<file path="config.mk">
export PLATFORM = asap7
export DESIGN_NAME = reactor_temp_sensor
export DESIGN_NICKNAME = d
export VERILOG_FILES = /design/src/rtl/reactor_temp_sensor.sv
export SDC_FILE = /design/constraint.sdc
export NUM_CORES = 1
export LEC_CHECK = 0
export BUFFER_PORTS_ARGS = -buffer_cell BUFx2_ASAP7_75t_R
export CAP_MARGIN = 20
export CORE_ASPECT_RATIO = 1.5
export CORE_MARGIN = 2
export CORE_UTILIZATION = 59
export CORNER = BC
export DETAILED_ROUTE_END_ITERATION = 10
export GPL_ROUTABILITY_DRIVEN = 0
export HOLD_SLACK_MARGIN = 5.0
export PLACE_DENSITY = 0.81
export SLEW_MARGIN = 20
export SYNTH_ARGS = -nofsm -noshare
export SYNTH_HDL_FRONTEND = slang
export SYNTH_SLANG_ARGS = --single-unit
</file>
<file path="constraint.sdc">
# times in ps, capacitances in fF
create_clock -name CLOCK -period 410 [get_ports CLOCK]
set_input_delay 82 -clock CLOCK [delete_from_list [all_inputs] [get_ports CLOCK]]
set_output_delay 82 -clock CLOCK [all_outputs]
set_load 1 [all_outputs]
</file>
<file path="src/rtl/reactor_temp_sensor.sv">
// reactor_temp_sensor: overheat request front end for the reactor safety FSM.
// Classifies each accepted temperature code, applies hysteresis thresholds and
// consecutive-sample debouncing, and forces S high on a sensor fault.
// Optional build macro: REACTOR_SENSOR_WATCHDOG_EN adds a missing-sample
// watchdog that enters FAULT after TIMEOUT clocks without a valid sample.
module reactor_temp_sensor #(
  parameter int WIDTH    = 10,
  parameter int T_HIGH   = 800,
  parameter int T_LOW    = 750,
  parameter int DEBOUNCE = 4,
  parameter int TIMEOUT  = 255
) (
  input  logic             CLOCK,
  input  logic             RESET_N,
  input  logic [WIDTH-1:0] TEMP,
  input  logic             TEMP_VALID,
  output logic             S,
  output logic             SENSOR_FAULT,
  output logic [WIDTH-1:0] TEMP_LAST
);

  localparam int CW = $clog2(DEBOUNCE + 1);
  localparam logic [CW-1:0]    DEB_C    = CW'(DEBOUNCE);
  localparam logic [WIDTH-1:0] ALL_ONES = {WIDTH{1'b1}};
  localparam logic [WIDTH-1:0] T_HIGH_C = WIDTH'(T_HIGH);
  localparam logic [WIDTH-1:0] T_LOW_C  = WIDTH'(T_LOW);

  typedef enum logic [2:0] {
    ST_NORMAL  = 3'd0,
    ST_RISING  = 3'd1,
    ST_HOT     = 3'd2,
    ST_FALLING = 3'd3,
    ST_FAULT   = 3'd4
  } state_t;

  state_t           state_q, state_d;
  logic [CW-1:0]    cnt_q, cnt_d;
  logic [CW-1:0]    cnt_inc;
  logic             s_q, s_d;
  logic             fault_q, fault_d;
  logic [WIDTH-1:0] last_q, last_d;
  logic             is_fault, is_hot, is_cool;
  logic             wd_expire;

  // Sample classification; an all-ones code is never treated as hot.
  always_comb begin
    is_fault = (TEMP == ALL_ONES);
    is_hot   = !is_fault && (TEMP >= T_HIGH_C);
    is_cool  = (TEMP < T_LOW_C);
    cnt_inc  = (cnt_q == DEB_C) ? cnt_q : cnt_q + 1'b1;
  end

`ifdef REACTOR_SENSOR_WATCHDOG_EN
  localparam int WW = $clog2(TIMEOUT + 1);
  localparam logic [WW-1:0] TO_C = WW'(TIMEOUT);
  logic [WW-1:0] wd_q, wd_d;

  // Watchdog next value: count idle clocks, saturate at TIMEOUT, clear on a sample.
  always_comb begin
    wd_d      = wd_q;
    wd_expire = 1'b0;
    if (TEMP_VALID) begin
      wd_d = '0;
    end else begin
      if (wd_q != TO_C) wd_d = wd_q + 1'b1;
      wd_expire = (wd_d == TO_C);
    end
  end

  // Watchdog counter register.
  always_ff @(posedge CLOCK or negedge RESET_N) begin
    if (!RESET_N) wd_q <= '0;
    else          wd_q <= wd_d;
  end
`else
  // TIMEOUT has no function without the watchdog.
  logic unused_timeout;
  assign unused_timeout = (TIMEOUT != 0);
  assign wd_expire      = 1'b0;
`endif

  // Next-state and registered-output logic for the debounce/hysteresis FSM.
  always_comb begin
    state_d = state_q;
    cnt_d   = cnt_q;
    last_d  = last_q;
    if (TEMP_VALID) begin
      last_d = TEMP;
      if (is_fault) begin
        state_d = ST_FAULT;
        cnt_d   = '0;
      end else begin
        unique case (state_q)
          ST_NORMAL: if (is_hot) begin
            if (DEBOUNCE == 1) begin
              state_d = ST_HOT;
              cnt_d   = '0;
            end else begin
              state_d = ST_RISING;
              cnt_d   = CW'(1);
            end
          end
          ST_RISING: if (is_hot) begin
            if (cnt_inc == DEB_C) begin
              state_d = ST_HOT;
              cnt_d   = '0;
            end else begin
              cnt_d = cnt_inc;
            end
          end else begin
            state_d = ST_NORMAL;
            cnt_d   = '0;
          end
          ST_HOT: if (is_cool) begin
            if (DEBOUNCE == 1) begin
              state_d = ST_NORMAL;
              cnt_d   = '0;
            end else begin
              state_d = ST_FALLING;
              cnt_d   = CW'(1);
            end
          end
          ST_FALLING: if (is_cool) begin
            if (cnt_inc == DEB_C) begin
              state_d = ST_NORMAL;
              cnt_d   = '0;
            end else begin
              cnt_d = cnt_inc;
            end
          end else begin
            state_d = ST_HOT;
            cnt_d   = '0;
          end
          ST_FAULT: begin
            // Leave a fault only into HOT, the conservative side.
            if (cnt_inc == DEB_C) begin
              state_d = ST_HOT;
              cnt_d   = '0;
            end else begin
              cnt_d = cnt_inc;
            end
          end
          default: begin
            state_d = ST_NORMAL;
            cnt_d   = '0;
          end
        endcase
      end
    end else if (wd_expire) begin
      state_d = ST_FAULT;
      cnt_d   = '0;
    end
    s_d     = (state_d == ST_HOT) || (state_d == ST_FALLING) || (state_d == ST_FAULT);
    fault_d = (state_d == ST_FAULT);
  end

  // State, counter and output registers.
  always_ff @(posedge CLOCK or negedge RESET_N) begin
    if (!RESET_N) begin
      state_q <= ST_NORMAL;
      cnt_q   <= '0;
      s_q     <= 1'b0;
      fault_q <= 1'b0;
      last_q  <= '0;
    end else begin
      state_q <= state_d;
      cnt_q   <= cnt_d;
      s_q     <= s_d;
      fault_q <= fault_d;
      last_q  <= last_d;
    end
  end

  assign S            = s_q;
  assign SENSOR_FAULT = fault_q;
  assign TEMP_LAST    = last_q;

endmodule

</file>
==> impl_results.md, run 1 <==
* Crit path DAT at between 200 and 250 ps
* Fmax at ~4.4 GHz
* Kind of critical path: in -> reg
* Placed Instances at slightly above 200
* # Post-CTS Setup Buffers at 0
* Post-Route Skew at 2.65 ps
* Yosys cell types at 27
* Final net count at around 180
* Net switching fraction of the power at ~35%
* Num rows at 23
* Vias in the first global route at ~1200
* Setup TNS at 0 ps
* Critical Path Fanout Max at 5
* Maximum VDD drop at around 3.6 mV
* Count leader, synth: INVx1
* Chip Height at 10.4 um
* Routed Antenna Nets at 0
* Clock transition at path regs at about 23 ps
* Worst hold start: TEMP_LAST[0]$_DFFE_PN0P_
* Flop pwr share at roughly 40%
* Post-Layout Cell Count at 208
* Area of the multi-input gates at 7.90 sq um
* # fillers at between 100 and 150
* Layout Cell Area excl Fill at 19.9 sq um
* Reg area at between 6 and 7 sq um
* Min Tclk post-route at between 200 and 250 ps
* Top FF cell, synth: DFFASRHQNx1
* Critical path's slowest cell: AO32x1
* Initial Utilization at 62.3%
* Synth top area cells: DFFASRHQNx1 42%, AND2x2 7.6%, AO21x1 6.0%
* Post-synthesis simple-gate area fraction at 25.7%
* RSZ-0062 raised after global routing: no
* Largest family of logic cells by synthesized area: simple AND/OR/NAND/NOR gates
* Crit path capture: S$_DFF_PN0_
* Drt pass-1 iters at 4
* Final hold vios at 0
* Compound-Gate Fraction of Synth Area at 22.4%
* Area grow syn2layout at 24.0%
* Port bufs at 24
* Leading area contributor after synthesis: DFFASRHQNx1
* Worst setup startpoint: TEMP[3]
* Vias per cell at between 5 and 6
* Initial DRC count at 23
* Synth warn at 1
* Power density cells at around 9900 mW/mm^2
* Logic pwr share at 39.0%
* Worst Tran Pin Value at ~67 ps
* CTS tree: built
* XOR/XNOR share of the synthesized area at less than 1%
* Buf/Inv on CP at 1
* Number of diodes at 0
* Register-to-Register Path Depth at 6
* CORE AREA at 25.8 sq um
* Final period util at 55.0%
* Die area at approximately 86 sq um
* Synthesized cell area at between 15 and 20 sq um
* Max-slew violation count at 0
* Clock network power share at 21.3%
* Post-Route WL at approximately 340 um
* Hold-fix buffers, CTS at 0
* WP depth at 7
* DRC viols at 0
* Placed instance area at slightly below 20 sq um
* First-pass GRT wire length at about 550 um
* Worst R2R End: S$_DFF_PN0_
* Internal reg-to-reg setup slack at 207 ps
* Post-cts sizing count at 0
* I/O pins at 25
* Register area share after synthesis at 42.4%
* Max Cap Violations at 0
* Longest Clk Path Bufs at 2
* Largest net degree at the start of global routing at 19
* FF-to-FF Start: state_q[0]$_DFF_PN0_
* Fraction of the mapped netlist area in adder cells at 0%
* Commonest cells in the netlist: 19 x INVx1, 18 x DFFASRHQNx1, 14 x AND2x2
* Fin util at between 70 and 80%
* Cells after Synth at 121
* CTS Buf Count at 3
* Die W at between 8 and 9 um
* P_int at about 0.13 mW
* Yosys top cell area share at 42.4%
* Crit-path cells: BUFx2 > AND5x2 > AOI211x1 > AO32x1 > AOI211x1 > OA211x2 > AO21x2
* Hold Crit Class: reg -> reg
* Skew-Pair Late Insertion Delay at about 34 ps
* Final setup violation count at 0
* HPWL after DPL at 285 um
* Share of cells above drive strength 1 at a little over a third
* Worst Setup Start Kind: primary input
* Status: complete, no violations
* Slew HR at ~79%
* Synth Area per Inst at between 0.1 and 0.15 sq um
* Post-synth ARST share at 100%
* Top delay family on crit path: compound AO/OA/AOI/OAI gates
* Via Count at around 1200
* Sw power at around 0.07 mW
* CP dominant cell by count: AOI211x1
* #FFs+latches synth at 18
* Grt total ovfl at 0
* GRT Overall Usage at between 4 and 5%
* Critical path required time at around 430 ps
* Clock Sink Count at 18
* # H-tree levels at 1
* Crit-path max cell delay at roughly 36 ps
* Leakage dissipation at 9.33 nW
* Clock root buffer: BUFx2
* Crit. End Element: flip-flop
* Wire per inst at between 1.5 and 2 um
==> worst min path at each step <==
stage          cells past startpoint                        to
2_1_floorplan                      2  TEMP_LAST[0]$_DFFE_PN0P_
3_3_place_gp                       2  TEMP_LAST[0]$_DFFE_PN0P_
3_5_place_dp                       2  TEMP_LAST[0]$_DFFE_PN0P_
4_1_cts                            2  TEMP_LAST[0]$_DFFE_PN0P_
5_1_grt                            1  TEMP_LAST[0]$_DFFE_PN0P_
6_report                           2  TEMP_LAST[0]$_DFFE_PN0P_
==> layout make-up <==
cell class                 count  area share, %
multi-input combinational     77           39.6
sequential                    18           34.2
timing repair buffer          24           8.77
tap                           46           6.73
inverter                      21           4.75
tie                           18           3.95
clock buffer                   4           1.97
==> layout by cell type, fill, tap and decap left out, drive strengths merged <==
| cell | count |
|---|---|
| XNOR2 | 1 |
| AO32 | 5 |
| AND4 | 1 |
| BUF | 28 |
| OAI22 | 1 |
| OA33 | 1 |
| AND3 | 9 |
| AND5 | 1 |
| AO221 | 2 |
| AOI211 | 2 |
| OA211 | 3 |
| DFFASRHQN | 18 |
| OA21 | 4 |
| AND2 | 14 |
| TIEHI | 18 |
| NAND2 | 11 |
| NOR2 | 3 |
| OR2 | 2 |
| INV | 21 |
| AO21 | 12 |
| OR3 | 2 |
| OAI21 | 1 |
| AOI22 | 1 |
| NOR3 | 1 |
==> tightest hold or removal path, stage by stage, from the launching register on <==
cell and delay (ps):
DFFASRHQNx1 44, NAND2x1 7, OA21x2 12
==> kinds of logic (layout without fill, tap and decap cells) <==
logic type,after synthesis,in the layout
flip-flops,18,18
buffers and inverters,25,49
other,1,18
AO/OA/AOI/OAI,32,32
AND/OR/NAND/NOR,44,44
XOR/XNOR,1,1
==> stage by stage <==
step                      power, mW  worst slack (ps)  hold WS, ps
after floorplan               0.140               164         45.4
after global placement        0.154               152         46.8
after detailed placement      0.156               150         47.9
after CTS                     0.196               186         48.1
after global routing          0.202               183         49.9
final                         0.197               184         48.0
==> flip-flops by register name, indices dropped and copies added, names as in the netlist <==
signal / cells
S: 1
SENSOR_FAULT: 1
TEMP_LAST: 10
cnt_q: 3
state_q: 3
==> power groups by stage <==
stage               combinational [mW]  clock, mW  sequential, mW
floorplan                       0.0645          0          0.0759
global placement                0.0747          0          0.0790
detailed placement              0.0762          0          0.0797
CTS                             0.0764     0.0416          0.0780
global route                    0.0796     0.0438          0.0790
finish                          0.0767     0.0418          0.0781
==> routing by layer <==
layer	wire length [um]	up-vias	track usage (%)
M6	0	0	0
M7	0	-	0
M3	190	79	11.4
M4	27	21	1.20
M2	104	657	8.89
M5	20	0	2.07
M1	-	473	-
No activity file was read; power rests on OpenSTA's default activity.
==> run 2, diff against run 1 <==
--- a/config.mk
+++ b/config.mk
@@ -9,12 +9,12 @@
 export CAP_MARGIN = 20
 export CORE_ASPECT_RATIO = 1.5
 export CORE_MARGIN = 2
-export CORE_UTILIZATION = 59
+export CORE_UTILIZATION = 55
 export CORNER = BC
 export DETAILED_ROUTE_END_ITERATION = 10
 export GPL_ROUTABILITY_DRIVEN = 0
 export HOLD_SLACK_MARGIN = 5.0
-export PLACE_DENSITY = 0.81
+export PLACE_DENSITY = 0.77
 export SLEW_MARGIN = 20
 export SYNTH_ARGS = -nofsm -noshare
 export SYNTH_HDL_FRONTEND = slang
==> constraint.sdc (replaced) <==
# times in ps, capacitances in fF
create_clock -name CLOCK -period 230 [get_ports CLOCK]
set_input_delay 46 -clock CLOCK [delete_from_list [all_inputs] [get_ports CLOCK]]
set_output_delay 46 -clock CLOCK [all_outputs]
set_load 1 [all_outputs]
==> impl_results.md, run 2 (synthesized netlist as in run 1, its figures left out) <==
* Hold-fix buffers, CTS at 0 (unchanged)
* Port bufs at 24 (unchanged)
* HPWL after DPL at 274 um (-3.7%)
* Most frequent cells in the layout: 27 x BUFx2, 19 x INVx1, 18 x DFFASRHQNx1, 18 x TIEHIx1, 14 x AND2x2
* Worst Setup Start Kind: flip-flop
* CTS tree: built
* Initial DRC count at 27 (+17%)
* Logic pwr share at 39.1% (about the same)
* Layout Cell Area excl Fill at 20.0 sq um (+0.44%)
* Fmax at slightly below 5 GHz
* Vias in the first global route at 1184 (-3.1%)
* Wire per inst at 1.61 um (-1.9%)
* Final setup violation count at 0 (unchanged)
* Kind of critical path: reg -> reg
* Post-route total power at 0.349 mW (+77%)
* Skew-Pair Late Insertion Delay at 33 ps (about the same)
* Clock root buffer: BUFx2
* Fin util at 74.7% (-2.6 points)
* # fillers at 161 (+12%)
* # H-tree levels at 1 (unchanged)
* Hold Crit Class: in -> async
* Area grow syn2layout at 24.6%
* Most common cell after layout, fill and taps aside: BUFx2
* I/O pins at 25 (unchanged)
* Number of diodes at 0 (unchanged)
* Clock Sink Count at 18 (unchanged)
* Worst Tran Pin Value at 68.2 ps (+1.40 ps)
* Post-Layout Cell Count at 209 (+0.48%)
* Post-Route WL at 337 um (-1.5%)
* CORE AREA at 26.8 sq um (+3.9%)
* Num rows at 23 (unchanged)
* RSZ-0062 raised after global routing: no
* Post-Route Skew at 2.42 ps (-0.223 ps)
* # Post-CTS Setup Buffers at 0 (unchanged)
* Setup TNS at 0 ps (unchanged)
* Critical path's slowest cell: DFFASRHQNx1
* Largest net degree at the start of global routing at 19 (unchanged)
* Grt total ovfl at 0 (unchanged)
* Die area at 89.4 sq um (+4.1%)
* Post-cts sizing count at 0 (unchanged)
* First-pass GRT wire length at 550 um (-0.72%)
* Critical path required time at 262 ps (-169 ps)
* Placed instance area at 19.6 sq um (+0.45%)
* Min Tclk post-route at around 200 ps
* Max Cap Violations at 0 (unchanged)
* Clock transition at path regs at 23 ps (about the same)
* Crit-path cells: INVx1 > AND3x1 > AO32x1 > AOI211x1 > OA211x2 > AO21x2
* Routed Antenna Nets at 0 (unchanged)
* Critical Path Fanout Max at 6 (+1)
* Via Count at 1238 (+0.65%)
* Net switching fraction of the power at 35.0% (-0.42 points)
* Max-slew violation count at 0 (unchanged)
* Power density cells at 17400 mW/mm^2 (+77%)
* Placed Instances at 205 (+0.49%)
* Slew HR at 78.7% (-0.44 points)
* Crit path DAT at 237 ps (-10 ps)
* Final hold vios at 0 (unchanged)
* Leakage dissipation at 9.40 nW (+0.70%)
* CTS Buf Count at 3 (unchanged)
* Initial Utilization at 59.9% (-2.3 points)
* Maximum VDD drop at 7.59 mV (+110%)
* Sw power at 0.122 mW (+75%)
* Drt pass-1 iters at 3 (-1)
* Vias per cell at 5.92 (+0.17%)
* GRT Overall Usage at 4.70% (-0.23 points)
* Die W at 8.42 um (+1.9%)
* Share of cells above drive strength 1 at 35.6% (+0.40 points)
* Final net count at 177 (+0.57%)
* Flop pwr share at 39.8% (about the same)
* Largest register FFs at 10 (unchanged)
* Clock network power share at 21.1% (-0.2 points)
* P_int at 0.227 mW (+79%)
* DRC viols at 0 (unchanged)
* Crit-path max cell delay at 58 ps (+22 ps)
* Status: complete, no violations
* Longest Clk Path Bufs at 2 (unchanged)
* Final period util at ~89%
* Crit. End Element: flip-flop
* Chip Height at 10.6 um (+2.2%)
* Register-to-Register Path Depth at 6 (unchanged)
[run 2: metal layers]
layer  track usage [%]  routed length, um
M6                   0                  0
M3                10.2                181
M2                9.11                105
M5                2.06                 19
M7                   0                  0
M4                1.22                 31
[run 2: stage by stage]
step                setup slack, ps  hold slack [ps]
floorplan                      20.2             29.1
global placement               8.95             46.4
detailed placement             5.44             47.2
CTS                            27.9             16.7
global route                   20.4             15.3
finish                         25.4             14.6
[run 2: final cells by class]
| type | instances | area [sq um] | area share (%) |
|---|---|---|---|
| clock buffer | 4 | 0.394 | 1.97 |
| inverter | 21 | 0.948 | 4.73 |
| multi-input combinational | 77 | 7.90 | 39.4 |
| sequential | 18 | 6.82 | 34.1 |
| tap | 46 | 1.34 | 6.70 |
| tie | 18 | 0.787 | 3.93 |
| timing repair buffer | 25 | 1.84 | 9.17 |
[run 2: power groups by stage]
stage               Clock, mW  Combinational [mW]  Sequential [mW]
floorplan                   0               0.115            0.135
global placement            0               0.133            0.141
detailed placement          0               0.136            0.142
CTS                    0.0745               0.136            0.139
global route           0.0780               0.142            0.140
finish                 0.0736               0.136            0.139
[run 2: final timing paths]
kind / start / end / slack (ps)
worst max-delay path: state_q[0]$_DFF_PN0_ / S$_DFF_PN0_ / 25
worst min-delay path: RESET_N / TEMP_LAST[4]$_DFFE_PN0P_ / 15
worst max register to register: state_q[0]$_DFF_PN0_ / S$_DFF_PN0_ / 25
worst min register to register: TEMP_LAST[0]$_DFFE_PN0P_ / TEMP_LAST[0]$_DFFE_PN0P_ / 47
max in group asynchronous: RESET_N / TEMP_LAST[2]$_DFFE_PN0P_ / 198
min in group CLOCK: TEMP[0] / TEMP_LAST[0]$_DFFE_PN0P_ / 28
[run 2: worst max-delay path, delay by kind of cell, from the launching register on]
| family | cells | cell delay (ps) |
|---|---|---|
| compound gates | 4 | 88 |
| simple gates | 1 | 28 |
| buf+inv | 1 | 28 |
| flops | 1 | 58 |
==> run 3, diff against run 2 <==
--- a/config.mk
+++ b/config.mk
@@ -15,6 +15,7 @@
 export GPL_ROUTABILITY_DRIVEN = 0
 export HOLD_SLACK_MARGIN = 5.0
 export PLACE_DENSITY = 0.77
+export REMOVE_ABC_BUFFERS = 1
 export SLEW_MARGIN = 20
 export SYNTH_ARGS = -nofsm -noshare
 export SYNTH_HDL_FRONTEND = slang
==> impl_results.md, run 3 (synthesized netlist as in run 1, its figures left out) <==
* Max Cap Violations at 0 (unchanged)
* Final period util at 90.0% (+1.0 points)
* Power density cells at 17400 mW/mm^2 (-0.15%)
* Critical path's slowest cell: DFFASRHQNx1
* Via Count at 1205 (-2.7%)
* Vias per cell at 5.77 (-2.7%)
* Post-cts sizing count at 0 (unchanged)
* Status: complete, no violations
* Skew-Pair Late Insertion Delay at 33 ps (about the same)
* Num rows at 23 (unchanged)
* Most common cell after layout, fill and taps aside: BUFx2
* Final hold vios at 0 (unchanged)
* Routed Antenna Nets at 0 (unchanged)
* # H-tree levels at 1 (unchanged)
* I/O pins at 25 (unchanged)
* Min Tclk post-route at 207 ps (+2.37 ps)
* M2 wire length at 104 um (-0.95%)
* Buf/Inv on CP at 1 (unchanged)
* Worst Setup Start Kind: flip-flop
* Chip Height at 10.6 um (unchanged)
* Leakage dissipation at 9.41 nW (about the same)
* M3 routed WL at 186 um (+2.8%)
* Initial Utilization at 59.9% (unchanged)
* Crit path DAT at 240 ps (+3 ps)
* Setup TNS at 0 ps (unchanged)
* Kind of critical path: reg -> reg
* Initial DRC count at 23 (-15%)
* Max-slew violation count at 0 (unchanged)
* Largest net degree at the start of global routing at 19 (unchanged)
* CORE AREA at 26.8 sq um (unchanged)
* Post-Route Skew at 2.41 ps (-0.0135 ps)
* Vias in the first global route at 1159 (-2.1%)
* Final net count at 177 (unchanged)
* Worst Tran Pin Value at 67.3 ps (-0.897 ps)
* Number of diodes at 0 (unchanged)
* Port bufs at 24 (unchanged)
* Post-Route WL at 340 um (+0.89%)
* Longest Clk Path Bufs at 2 (unchanged)
* Clock transition at path regs at 23 ps (about the same)
* Hold Crit Class: in -> async
* Share of cells above drive strength 1 at 35.6% (unchanged)
* Drt pass-1 iters at 4 (+1)
* Fmax at 4.83 GHz (-1.1%)
* Crit. End Element: flip-flop
* Clock Sink Count at 18 (unchanged)
* Clock root buffer: BUFx2
* Die area at 89.4 sq um (unchanged)
* Most frequent cells in the layout: 27 x BUFx2, 19 x INVx1, 18 x DFFASRHQNx1, 18 x TIEHIx1, 14 x AND2x2
* DRC viols at 0 (unchanged)
* Maximum VDD drop at 6.56 mV (-13%)
* Wire length on M4 at 32 um (+3.2%)
* Slew HR at 79.0% (+0.28 points)
* RSZ-0062 raised after global routing: no
* Grt total ovfl at 0 (unchanged)
* CTS Buf Count at 3 (unchanged)
* Post-route total power at 0.348 mW (-0.15%)
* Largest register FFs at 10 (unchanged)
* GRT Overall Usage at 4.84% (+0.14 points)
* Top delay family on crit path: compound AO/OA/AOI/OAI gates
* Final setup violation count at 0 (unchanged)
* Crit-path cells: INVx1 > AND3x1 > AO32x1 > AOI211x1 > OA211x2 > AO21x2
* Crit-path max cell delay at 58 ps (about the same)
* Critical Path Fanout Max at 6 (unchanged)
* Die W at 8.42 um (unchanged)
* Critical path required time at 263 ps (about the same)
* # Post-CTS Setup Buffers at 0 (unchanged)
* First-pass GRT wire length at 545 um (-0.91%)
* Wire per inst at 1.63 um (+0.89%)
* CTS tree: built
* Area grow syn2layout at 24.6% (unchanged)
* HPWL after DPL at 272 um (-0.69%)
* Hold-fix buffers, CTS at 0 (unchanged)
* # fillers at 151 (-6.2%)
[run 3: cell counts in the layout (fill, tap and decap cells not counted)]
Identical to the previous run, type by type.
[run 3: cell type report]
class	count	area, sq um	share of cell area [%]
repair buffers	25	1.84	9.17
well taps	46	1.34	6.70
multi-input cells	77	7.90	39.4
inverters	21	0.948	4.73
tie cells	18	0.787	3.93
clock buffers	4	0.394	1.97
flip-flops and latches	18	6.82	34.1
[run 3: per-stage QoR]
step	instances	area [sq um]	hold slack [ps]	worst slack, ps	util [%]
after CTS	209	20.0	16.5	27.6	74.7
after global routing	209	20.0	15.5	19.7	74.7
final	209	20.0	17.0	23.0	74.7
after global placement	205	19.6	46.9	16.5	73.2
after floorplan	134	16.5	29.1	29.6	-
after detailed placement	205	19.6	47.3	14.2	73.2
[run 3: path summary, 6_finish.rpt]
check | cells after the start | startpoint | endpoint | slack, ps
setup / recovery | 6 | state_q[0]$_DFF_PN0_ | S$_DFF_PN0_ | 23
hold / removal | 1 | RESET_N | TEMP_LAST[4]$_DFFE_PN0P_ | 17
setup reg to reg | 6 | state_q[0]$_DFF_PN0_ | S$_DFF_PN0_ | 23
hold reg to reg | 2 | TEMP_LAST[8]$_DFFE_PN0P_ | TEMP_LAST[8]$_DFFE_PN0P_ | 47
max in group asynchronous | 1 | RESET_N | cnt_q[0]$_DFFE_PN0P_ | 199
min in group CLOCK | 2 | TEMP[0] | TEMP_LAST[0]$_DFFE_PN0P_ | 26
[run 3: routing by layer]
| metal | global-route usage [%] | part of all wire [%] | up-vias |
|---|---|---|---|
| M1 | - | - | 475 |
| M2 | 8.51 | 31 | 627 |
| M3 | 11.0 | 55 | 82 |
| M4 | 1.69 | 9.4 | 21 |
| M5 | 2.06 | 4.7 | 0 |
| M6 | 0 | 0 | 0 |
| M7 | 0 | 0 | - |
[run 3: where the power goes]
group | leakage [nW] | internal, mW | switching [mW] | total, mW
sequential | 2.06 | 0.118 | 0.0208 | 0.139
clock | 0.283 | 0.0372 | 0.0364 | 0.0735
combinational | 7.06 | 0.0716 | 0.0645 | 0.136
total | 9.41 | 0.227 | 0.122 | 0.348
